--- src/rtl/regfile_pkg.sv ---
// rtl/regfile_pkg.sv - shared constants for the parametrised register file
package regfile_pkg;

   localparam logic [0:0] ST_IDLE  = 1'b0;
   localparam logic [0:0] ST_CLEAR = 1'b1;

   localparam int DEFAULT_DATA_W = 8;
   localparam int DEFAULT_DEPTH  = 4;

endpackage

--- src/rtl/regfile_param.sv ---
// rtl/regfile_param.sv - 1W/2R register file with walking clear; REGFILE_BYPASS_EN enables write-to-read forwarding
module regfile_param
   import regfile_pkg::*;
#(
   parameter int DATA_W   = DEFAULT_DATA_W,
   parameter int DEPTH    = DEFAULT_DEPTH,
   parameter int ADDR_W   = $clog2(DEPTH),
   parameter bit ZERO_REG = 1'b0
) (
   input  logic              sysclk,
   input  logic              reset,
   input  logic [DATA_W-1:0] w,
   input  logic              rw,
   input  logic [ADDR_W-1:0] wsel,
   input  logic [ADDR_W-1:0] rsel0,
   input  logic [ADDR_W-1:0] rsel1,
   output logic [DATA_W-1:0] read0,
   output logic [DATA_W-1:0] read1,
   input  logic              clr,
   output logic              busy,
   output logic              wr_drop
);

   // One extra bit so non-power-of-two depths can be range-checked.
   localparam logic [ADDR_W:0]   DEPTH_X  = (ADDR_W + 1)'(DEPTH);
   localparam logic [ADDR_W-1:0] LAST_IDX = ADDR_W'(DEPTH - 1);

   logic [DATA_W-1:0] regs_q [DEPTH];
   logic [DATA_W-1:0] regs_d [DEPTH];
   logic [0:0]        state_q, state_d;
   logic [ADDR_W-1:0] ptr_q, ptr_d;
   logic              wr_drop_q, wr_drop_d;
   logic              wsel_ok;
   logic              wr_en;
   logic [ADDR_W-1:0] rsel  [2];
   logic [DATA_W-1:0] rdata [2];

   always_comb begin
      wsel_ok = ({1'b0, wsel} < DEPTH_X);
      wr_en   = rw && (state_q == ST_IDLE) && wsel_ok && !(ZERO_REG && (wsel == '0));
   end

   always_comb begin
      regs_d    = regs_q;
      state_d   = state_q;
      ptr_d     = ptr_q;
      // Zero-register writes are ignored quietly; only CLEAR and bad addresses flag a drop.
      wr_drop_d = rw && ((state_q == ST_CLEAR) || !wsel_ok);
      if (state_q == ST_IDLE) begin
         if (wr_en) begin
            regs_d[wsel] = w;
         end
         if (clr) begin
            state_d = ST_CLEAR;
            ptr_d   = '0;
         end
      end else begin
         regs_d[ptr_q] = '0;
         if (ptr_q == LAST_IDX) begin
            state_d = ST_IDLE;
            ptr_d   = '0;
         end else begin
            ptr_d = ptr_q + ADDR_W'(1);
         end
      end
   end

   always_ff @(posedge sysclk) begin
      if (reset) begin
         for (int i = 0; i < DEPTH; i++) begin
            regs_q[i] <= '0;
         end
         state_q   <= ST_IDLE;
         ptr_q     <= '0;
         wr_drop_q <= 1'b0;
      end else begin
         regs_q    <= regs_d;
         state_q   <= state_d;
         ptr_q     <= ptr_d;
         wr_drop_q <= wr_drop_d;
      end
   end

   assign rsel[0] = rsel0;
   assign rsel[1] = rsel1;

   always_comb begin
      for (int p = 0; p < 2; p++) begin
         rdata[p] = '0;
         if (({1'b0, rsel[p]} < DEPTH_X) && !(ZERO_REG && (rsel[p] == '0))) begin
            rdata[p] = regs_q[rsel[p]];
         end
`ifdef REGFILE_BYPASS_EN
         if (wr_en && (rsel[p] == wsel)) begin
            rdata[p] = w;
         end
`endif
      end
   end

   assign read0   = rdata[0];
   assign read1   = rdata[1];
   assign busy    = (state_q == ST_CLEAR);
   assign wr_drop = wr_drop_q;

endmodule

--- config.mk ---
export PLATFORM = asap7
export DESIGN_NAME = regfile_param
export DESIGN_NICKNAME = d
export VERILOG_FILES = /design/src/rtl/regfile_pkg.sv /design/src/rtl/regfile_param.sv
export SDC_FILE = /design/constraint.sdc
export NUM_CORES = 1
export LEC_CHECK = 0
export BUFFER_PORTS_ARGS = -buffer_cell BUFx2_ASAP7_75t_R
export CAP_MARGIN = 20
export CORE_MARGIN = 1.2
export CORE_UTILIZATION = 30
export CORNER = BC
export CTS_CLUSTER_SIZE = 10
export DETAILED_ROUTE_END_ITERATION = 6
export MAX_ROUTING_LAYER = M5
export PLACE_DENSITY = 0.48
export SYNTH_ARGS = -nofsm -noshare
export SYNTH_HDL_FRONTEND = slang
export SYNTH_SLANG_ARGS = --single-unit
--- constraint.sdc ---
# times in ps, capacitances in fF
create_clock -name sysclk -period 150 [get_ports sysclk]
set_input_delay 0 -clock sysclk [delete_from_list [all_inputs] [get_ports sysclk]]
set_output_delay 0 -clock sysclk [all_outputs]
set_load 1 [all_outputs]
==> impl_metrics.ini, run 1 <==
[power_and_ir_drop]
p_leak_nw = 22.76
sw_frac_of_total = 0.2589
combPwrFrac = 0.192
power.internal_uw = 607.9
switchingPower_uw = 212.4
power_density_mw_per_mm2 = 22960
vdd_drop_max_mv = 6.290
clkPwrFrac = 0.338
seq_power_share = 0.470
finalPower_uw = 820.3

[critical_path]
crit_arrival_ps = 152
cp_slowest_cell = DFFHQNx1
critical_path.cell_chain = NAND2x1 > OA211x2 > AO21x1 > BUFx3
worstSetupEndpointType = output pin
r2r_setup_slack_ps = 5
start_kind = register
cp_top_family = flip-flops
crit_type = reg2out
critPathMaxFanout = 3
cp_num_buf_inv = 1
cp.required_ps = 150
slowest_delay_ps = 49

[cells_and_area]
multiInputGateArea_sq_um = 14.49
finalNetCount = 318
fillers = 511
instances_no_fill = 371
syn_to_final_growth_pct = 27.94
final_area_sq_um = 35.72
drive_gt1_frac = 0.3953
final-seq-area_sq_um = 10.51
n_antenna_cell = 0

[timing]
fin_crit_sh = 1.011
skew_ps = 2.907
rsz0062_at_grt = yes
drv_slew = 0
final-hold-violation-count = 0
clock.fmax_mhz = 6595
period_needed_ps = 151.6
finalSetupViolCount = 5
slew_headroom = 0.8407
worstMarginPinSlew_ps = 50.99
layout_setup_ws_ps = -1.631

[detailed_routing]
vias = 2268
first_pass_iters = 4
dr.first_iter.drc_count = 77
totalWireLength_um = 658
drc = 0
final_antenna_net_count = 0
vias_per_cell = 6.113
wl_per_cell_um = 1.774

[clock_tree]
cts_tree = done
root_buffer = BUFx2
cts_inserted_buffers = 5
path_clk_slew_ps = 26
clk_path_buf_depth = 2
insertion_delay_ps = 39
cts_sinks = 36
htreeDepth = 2

[logic_synthesis]
ys_ff_latch = 36
syn_area_sq_um = 27.92
synthCells = 235
yosys_warnings = 1
syn_avg_cell_area_sq_um = 0.1188
ys_types = 19
yosys.area.top_type_share = 0.3760
ys_seq_area_frac = 0.3760
netlist_top_cells_area = DFFHQNx1 38%, AO32x1 13%, AO21x1 10%, OA211x2 6.7%, INVx1 6.4%
synth_nets = 253
yosysTopAreaCell = DFFHQNx1

[global_route]
grt_first_pass_wirelength_um = 1037
grt_overflow_total = 0
grt_max_degree = 31
grt_usage = 0.07214
grt_pass1_vias = 2213

[floorplanning]
dieArea_sq_um = 145.1
die_w_um = 12.05
io_pins = 36
start_util = 0.3091
die_h_um = 12.05
rows = 35
coreArea_sq_um = 90.32

[placement]
io_buffers = 35
place_area_sq_um = 32.53
dp_cells = 336
gp_congestion = 0.5687
hpwl_um = 452

[hold_path]
min_path_type = in2reg

[outcome]
violations = setup timing
status = finished, violations left

[job]
maxCapViolations = 0
per-stage QoR:
step           hold WS [ps]    util  setup WS (ps)  setup TNS (ps)
2_1_floorplan        -3.992       -          13.40               0
3_3_place_gp          11.23  0.3601         -2.315          -15.26
3_5_place_dp          11.13  0.3601         -3.020          -21.09
4_1_cts              0.3450  0.3927         -3.036          -20.80
5_1_grt               3.553  0.3955         -7.643          -89.60
6_report              3.133  0.3955         -1.631          -5.249
Yosys cell counts, drive strengths merged:
library cell	instances
OA211	16
AO21	32
NAND2	17
AND3	4
DFFHQN	36
NOR2	19
AND4	1
AOI22	2
AND2	14
AO32	32
INV	42
OA21	2
BUF	14
OA31	1
OA33	1
NOR3	2
state kept, by name, indices dropped and copies added (netlist names):
signal	count
busy	1
ptr_q	2
regs_q	32
wr_drop	1
power by group through the flow:
stage	clock [mW]	combinational [mW]	sequential, mW
6_report	0.277	0.158	0.385
4_1_cts	0.281	0.157	0.385
3_3_place_gp	0	0.140	0.400
2_1_floorplan	0	0.100	0.397
3_5_place_dp	0	0.140	0.400
5_1_grt	0.292	0.167	0.386
metal layers:
| metal | wire length [um] | global-route usage | vias to the layer above |
|---|---|---|---|
| M1 | - | - | 958 |
| M2 | 282 | 0.1233 | 1213 |
| M3 | 322 | 0.1153 | 76 |
| M4 | 36 | 0.01541 | 21 |
| M5 | 17 | 0.01338 | 0 |
| M6 | 0 | - | 0 |
| M7 | 0 | - | - |
area by class of cell:
class                   count  share of cell area
multi-input cells         143              0.4057
flip-flops and latches     36              0.2943
repair buffers             72              0.1645
well taps                  70             0.05714
inverters                  42             0.05184
clock buffers               8             0.02653
worst register-to-register path: cells and delay by family, from the launching register on:
| kind | cells | stage delay (ps) |
|---|---|---|
| compound gates | 2 | 65 |
| buf+inv | 1 | 21 |
| flops | 1 | 58 |
what timing repair did:
action	CTS	global route
setup endpoints to repair	22	17
gates resized for setup	17	1
hold endpoints to repair	36	8
pin swaps	5	8
setup buffers	0	1
hold buffers	24	2
cloned	0	0
cell families after synthesis:
logic type	share of synthesized area
flip-flops	0.3760
buffers and inverters	0.1055
AO/OA/AOI/OAI	0.3316
AND/OR/NAND/NOR	0.1869
final timing paths:
check	start	to	cells past startpoint
setup / recovery	regs_q[8]	read1[0]	4
hold / removal	reset	busy	5
setup reg to reg	busy	regs_q[15]	3
hold reg to reg	regs_q[30]	regs_q[30]	2
cells in the final DEF, fill, tap and decap left out, types with 2 or more instances in the layout:
cell type,Yosys,routed
BUFx3,0,23
BUFx12,0,2
AND2x2,14,14
AO32x1,32,32
AOI22x1,2,2
AO21x1,32,32
AND3x1,4,3
BUFx6f,1,4
INVx1,41,41
OA211x2,16,16
BUFx2,13,50
OA21x2,2,2
NOR2x1,18,18
NOR3x1,2,2
DFFHQNx1,36,35
NAND2x1,17,17
No activity file was read; power rests on OpenSTA's default activity.
==> inputs of run 2 (changes only) <==
CORE_MARGIN = 1   (was 1.2)
==> impl_metrics.ini, run 2 (synthesized netlist as in run 1, its figures left out) <==
[detailed_routing]
dr.first_iter.drc_count = 80
wl_per_cell_um = 1.801
drc = 0
first_pass_iters = 3
final_antenna_net_count = 0
vias = 2248
totalWireLength_um = 650
vias_per_cell = 6.227

[global_route]
use_m3 = 0.1170
grt.busiest_layer = M2
grt_pass1_vias = 2080
grt_usage = 0.07755
grt_first_pass_wirelength_um = 1013
grt_util_m2 = 0.1387
grt_overflow_total = 0
grt_max_degree = 33
grtUsagem4 = 0.01833

[job]
maxCapViolations = 0

[timing]
finalSetupViolCount = 2
final-hold-violation-count = 0
clock.fmax_mhz = 6663
drv_slew = 0
worstMarginPinSlew_ps = 47.36
whs_ps = 0.9164
fin_crit_sh = 1.001
rsz0062_at_grt = yes
slew_headroom = 0.8520
layout_setup_ws_ps = -0.07619
period_needed_ps = 150.1
skew_ps = 2.118

[outcome]
status = finished, violations left
violations = setup timing

[critical_path]
slowest_delay_ps = 48
cp_top_family = flip-flops
start_kind = register
critPathMaxFanout = 3
cp_slowest_cell = DFFHQNx1
critical_path.cell_chain = NAND2x1 > OA211x2 > AO21x1 > BUFx3
crit_type = reg2out
cp.required_ps = 150
crit_arrival_ps = 150
r2r_cells = 4
worstSetupEndpointType = output pin
cp_num_buf_inv = 1
path_depth = 4

[floorplanning]
start_util = 0.3074
coreArea_sq_um = 90.83
die_w_um = 11.65
io_pins = 36
dieArea_sq_um = 135.7
die_h_um = 11.65
rows = 35

[cells_and_area]
final_area_sq_um = 34.76
final_util = 0.3827
reg_top3 = regs_q (32), ptr_q (2)
registers.top_by_ff_count = regs_q
syn_to_final_growth_pct = 24.49
finalNetCount = 309
largest_reg_flops = 32
layout_commonest_cell = BUFx2
instances_no_fill = 361
drive_gt1_frac = 0.3677
n_antenna_cell = 0
final_cell_mix = 46 x BUFx2, 41 x INVx1, 36 x DFFHQNx1

[placement]
hpwl_um = 446.8
place_area_sq_um = 32.32
io_buffers = 35
gp_congestion = 0.5362
dp_cells = 333

[clock_tree]
cts_sinks = 36
cts_tree = done
cts_inserted_buffers = 5
path_clk_slew_ps = 23
cts_setup_buffers = 0
htreeDepth = 2
insertion_delay_ps = 37
root_buffer = BUFx2
clk_path_buf_depth = 2

[power_and_ir_drop]
vdd_drop_max_mv = 4.685
finalPower_uw = 752.5
p_leak_nw = 21.94
power_density_mw_per_mm2 = 21650

[hold_path]
min_path_type = in2reg
holdPathStages = 4
-- run 2: cell types whose count changed in the layout (fill, tap and decap cells not counted), sizes merged --
cell  change
BUF      -10
-- run 2: layout make-up --
type	count	area, sq um
Clock buffer	7	0.6707
Tap cell	70	2.041
Multi-Input combinational cell	143	14.48
Fill cell	498	56.07
Timing Repair Buffer	63	5.220
Inverter	42	1.852
Sequential cell	36	10.50
-- run 2: per-layer routing --
layer / vias up / routed length, um
M1: 939 / -
M2: 1209 / 277
M3: 78 / 319
M4: 22 / 36
M5: 0 / 16
M6: 0 / 0
M7: - / 0
-- run 2: worst register-to-register path, stage by stage, from the launching register on --
cell and delay (ps):
DFFHQNx1 52, BUFx6f 20, NOR3x1 19, NOR2x2 21
AO32x1 22
-- run 2: worst paths after layout --
path | start | end | slack [ps]
max | regs_q[15] | read1[7] | -0.08
max reg2reg | busy | regs_q[6] | 9
min | w[1] | regs_q[17] | 0.9
min reg2reg | regs_q[29] | regs_q[29] | 48
-- run 2: per-stage QoR --
step,setup WS (ps),TNS (ps)
finish,-0.07619,-0.1371
global route,-7.539,-88.38
CTS,-2.198,-13.23
detailed placement,6.693,0
global placement,7.102,0
floorplan,13.40,0
-- run 2: where the power goes --
group | leakage, nW | switching, mW | total (mW) | internal [mW]
clock | 0.489 | 0.117 | 0.215 | 0.0984
combinational | 15.5 | 0.0749 | 0.153 | 0.0784
sequential | 5.91 | 0.00966 | 0.384 | 0.374
-- run 2: repair_timing --
action | CTS | global route
gates cloned | 0 | 0
setup endpoints to repair | 12 | 16
endpoints found under the hold margin | 36 | 11
pin swaps | 3 | 9
hold buffers | 17 | 4
resized for setup | 12 | 4
==> inputs of run 3 (changes only) <==
CORE_UTILIZATION = 56   (was 30)
PLACE_DENSITY = 0.78   (was 0.48)
REMOVE_ABC_BUFFERS = 1   (was unset)
SKIP_LAST_GASP = 1   (was unset)
==> impl_metrics.ini, run 3 (synthesized netlist as in run 1, its figures left out) <==
[critical_path]
crit_type = reg2out
cp_num_buf_inv = 1
slowest_delay_ps = 49
critPathMaxFanout = 3
r2r_start = busy
r2r_setup_slack_ps = 9
cp_top_family = flip-flops
r2r_cells = 4
start_kind = register
cp_slowest_cell = DFFHQNx1
cp.required_ps = 150
worstSetupEndpointType = output pin
critical_path.cell_chain = NAND2x1 > OA211x2 > AO21x1 > BUFx3
r2r_end = regs_q[12]
crit_arrival_ps = 150

[cells_and_area]
final_area_sq_um = 34.07
registers.top_by_ff_count = regs_q
n_antenna_cell = 0
final_cell_mix = 55 x BUFx2, 41 x INVx1, 36 x DFFHQNx1
syn_to_final_growth_pct = 22.04
largest_reg_flops = 32
instances_no_fill = 342
drive_gt1_frac = 0.3699
final_util = 0.7191
finalNetCount = 310
reg_top3 = regs_q (32), ptr_q (2)
layout_commonest_cell = BUFx2

[floorplanning]
coreArea_sq_um = 47.39
dieArea_sq_um = 82.10
die_w_um = 9.061
rows = 25
start_util = 0.5892
io_pins = 36
die_h_um = 9.061

[detailed_routing]
vias_per_cell = 6.836
vias = 2338
wl_per_cell_um = 1.643
drc = 0
first_pass_iters = 4
final_antenna_net_count = 0
totalWireLength_um = 562
dr.first_iter.drc_count = 43

[timing]
worstMarginPinSlew_ps = 52.17
skew_ps = 2.044
clock.fmax_mhz = 6661
layout_setup_ws_ps = -0.1307
rsz0062_at_grt = yes
fin_crit_sh = 1.001
drv_slew = 0
final-hold-violation-count = 0
slew_headroom = 0.8370
whs_ps = 1.191
period_needed_ps = 150.1
finalSetupViolCount = 1

[global_route]
grt_max_degree = 44
grt_first_pass_wirelength_um = 917
grt_overflow_total = 0
grt_pass1_vias = 2120
grt_usage = 0.1161

[placement]
gp_congestion = 0.5295
io_buffers = 35
hpwl_um = 394.7
place_area_sq_um = 31.68
dp_cells = 313

[power_and_ir_drop]
p_leak_nw = 21.70
power_density_mw_per_mm2 = 21900
vdd_drop_max_mv = 4.231

[clock_tree]
htreeDepth = 2
path_clk_slew_ps = 24
cts_sinks = 36
cts_setup_buffers = 0
cts_inserted_buffers = 5
insertion_delay_ps = 37
clk_path_buf_depth = 2
root_buffer = BUFx2
cts_tree = done

[hold_path]
min_from = w[4]
min_path_type = in2reg
holdPathStages = 4
whs_endpoint = regs_q[28]

[outcome]
violations = setup timing
status = finished, violations left

[job]
maxCapViolations = 0
==> run 3: power breakdown <==
part	leakage (nW)	switching [mW]	internal [mW]
clock	0.489	0.114	0.0983
sequential	5.91	0.00892	0.374
combinational	15.3	0.0744	0.0764
==> run 3: per-layer routing <==
layer / wire, um / up-vias / share of wire / GRT usage
M4: 63 / 25 / 0.11 / 0.03102
M6: 0 / 0 / 0 / -
M3: 280 / 153 / 0.50 / 0.1879
M5: 20 / 0 / 0.036 / 0.02543
M7: 0 / - / 0 / -
M2: 198 / 1219 / 0.35 / 0.1868
M1: - / 941 / - / -
==> run 3: area by class of cell <==
cell class	instances	area [sq um]
tap	50	1.458
fill	255	13.31
sequential	36	10.50
inverter	42	1.852
clock buffer	7	0.6707
timing repair buffer	64	5.118
multi-input combinational	143	14.48
==> run 3: worst max-delay path by stage <==
stage,slack (ps),cells after the start,start,to
global placement,9,4,busy,regs_q[13]
detailed placement,7,4,busy,regs_q[12]
floorplan,-3,3,busy,regs_q[0]
global route,-5,4,regs_q[12],read1[4]
finish,-0.1,4,regs_q[9],read1[1]
CTS,0.2,4,regs_q[12],read1[4]
==> run 3: worst min-delay path, cell delays in order <==
cell	delay (ps)
BUFx2	10
BUFx2	12
AND2x2	16
AO32x1	14
==> run 3: through the flow <==
stage / setup TNS [ps] / power (mW) / setup WS (ps)
3_5_place_dp: 0 / 0.5341 / 6.972
6_report: -0.1307 / 0.7462 / -0.1307
3_3_place_gp: 0 / 0.5330 / 8.873
5_1_grt: -64.77 / 0.7659 / -5.265
4_1_cts: 0 / 0.7430 / 0.1827
2_1_floorplan: -25.91 / 0.4770 / -3.239
==> run 3: what timing repair did <==
| item | CTS | global route |
|---|---|---|
| resized for setup | 0 | 8 |
| setup endpoints to repair | 0 | 16 |
| endpoints found under the hold margin | 36 | 6 |
| hold buffers | 18 | 4 |
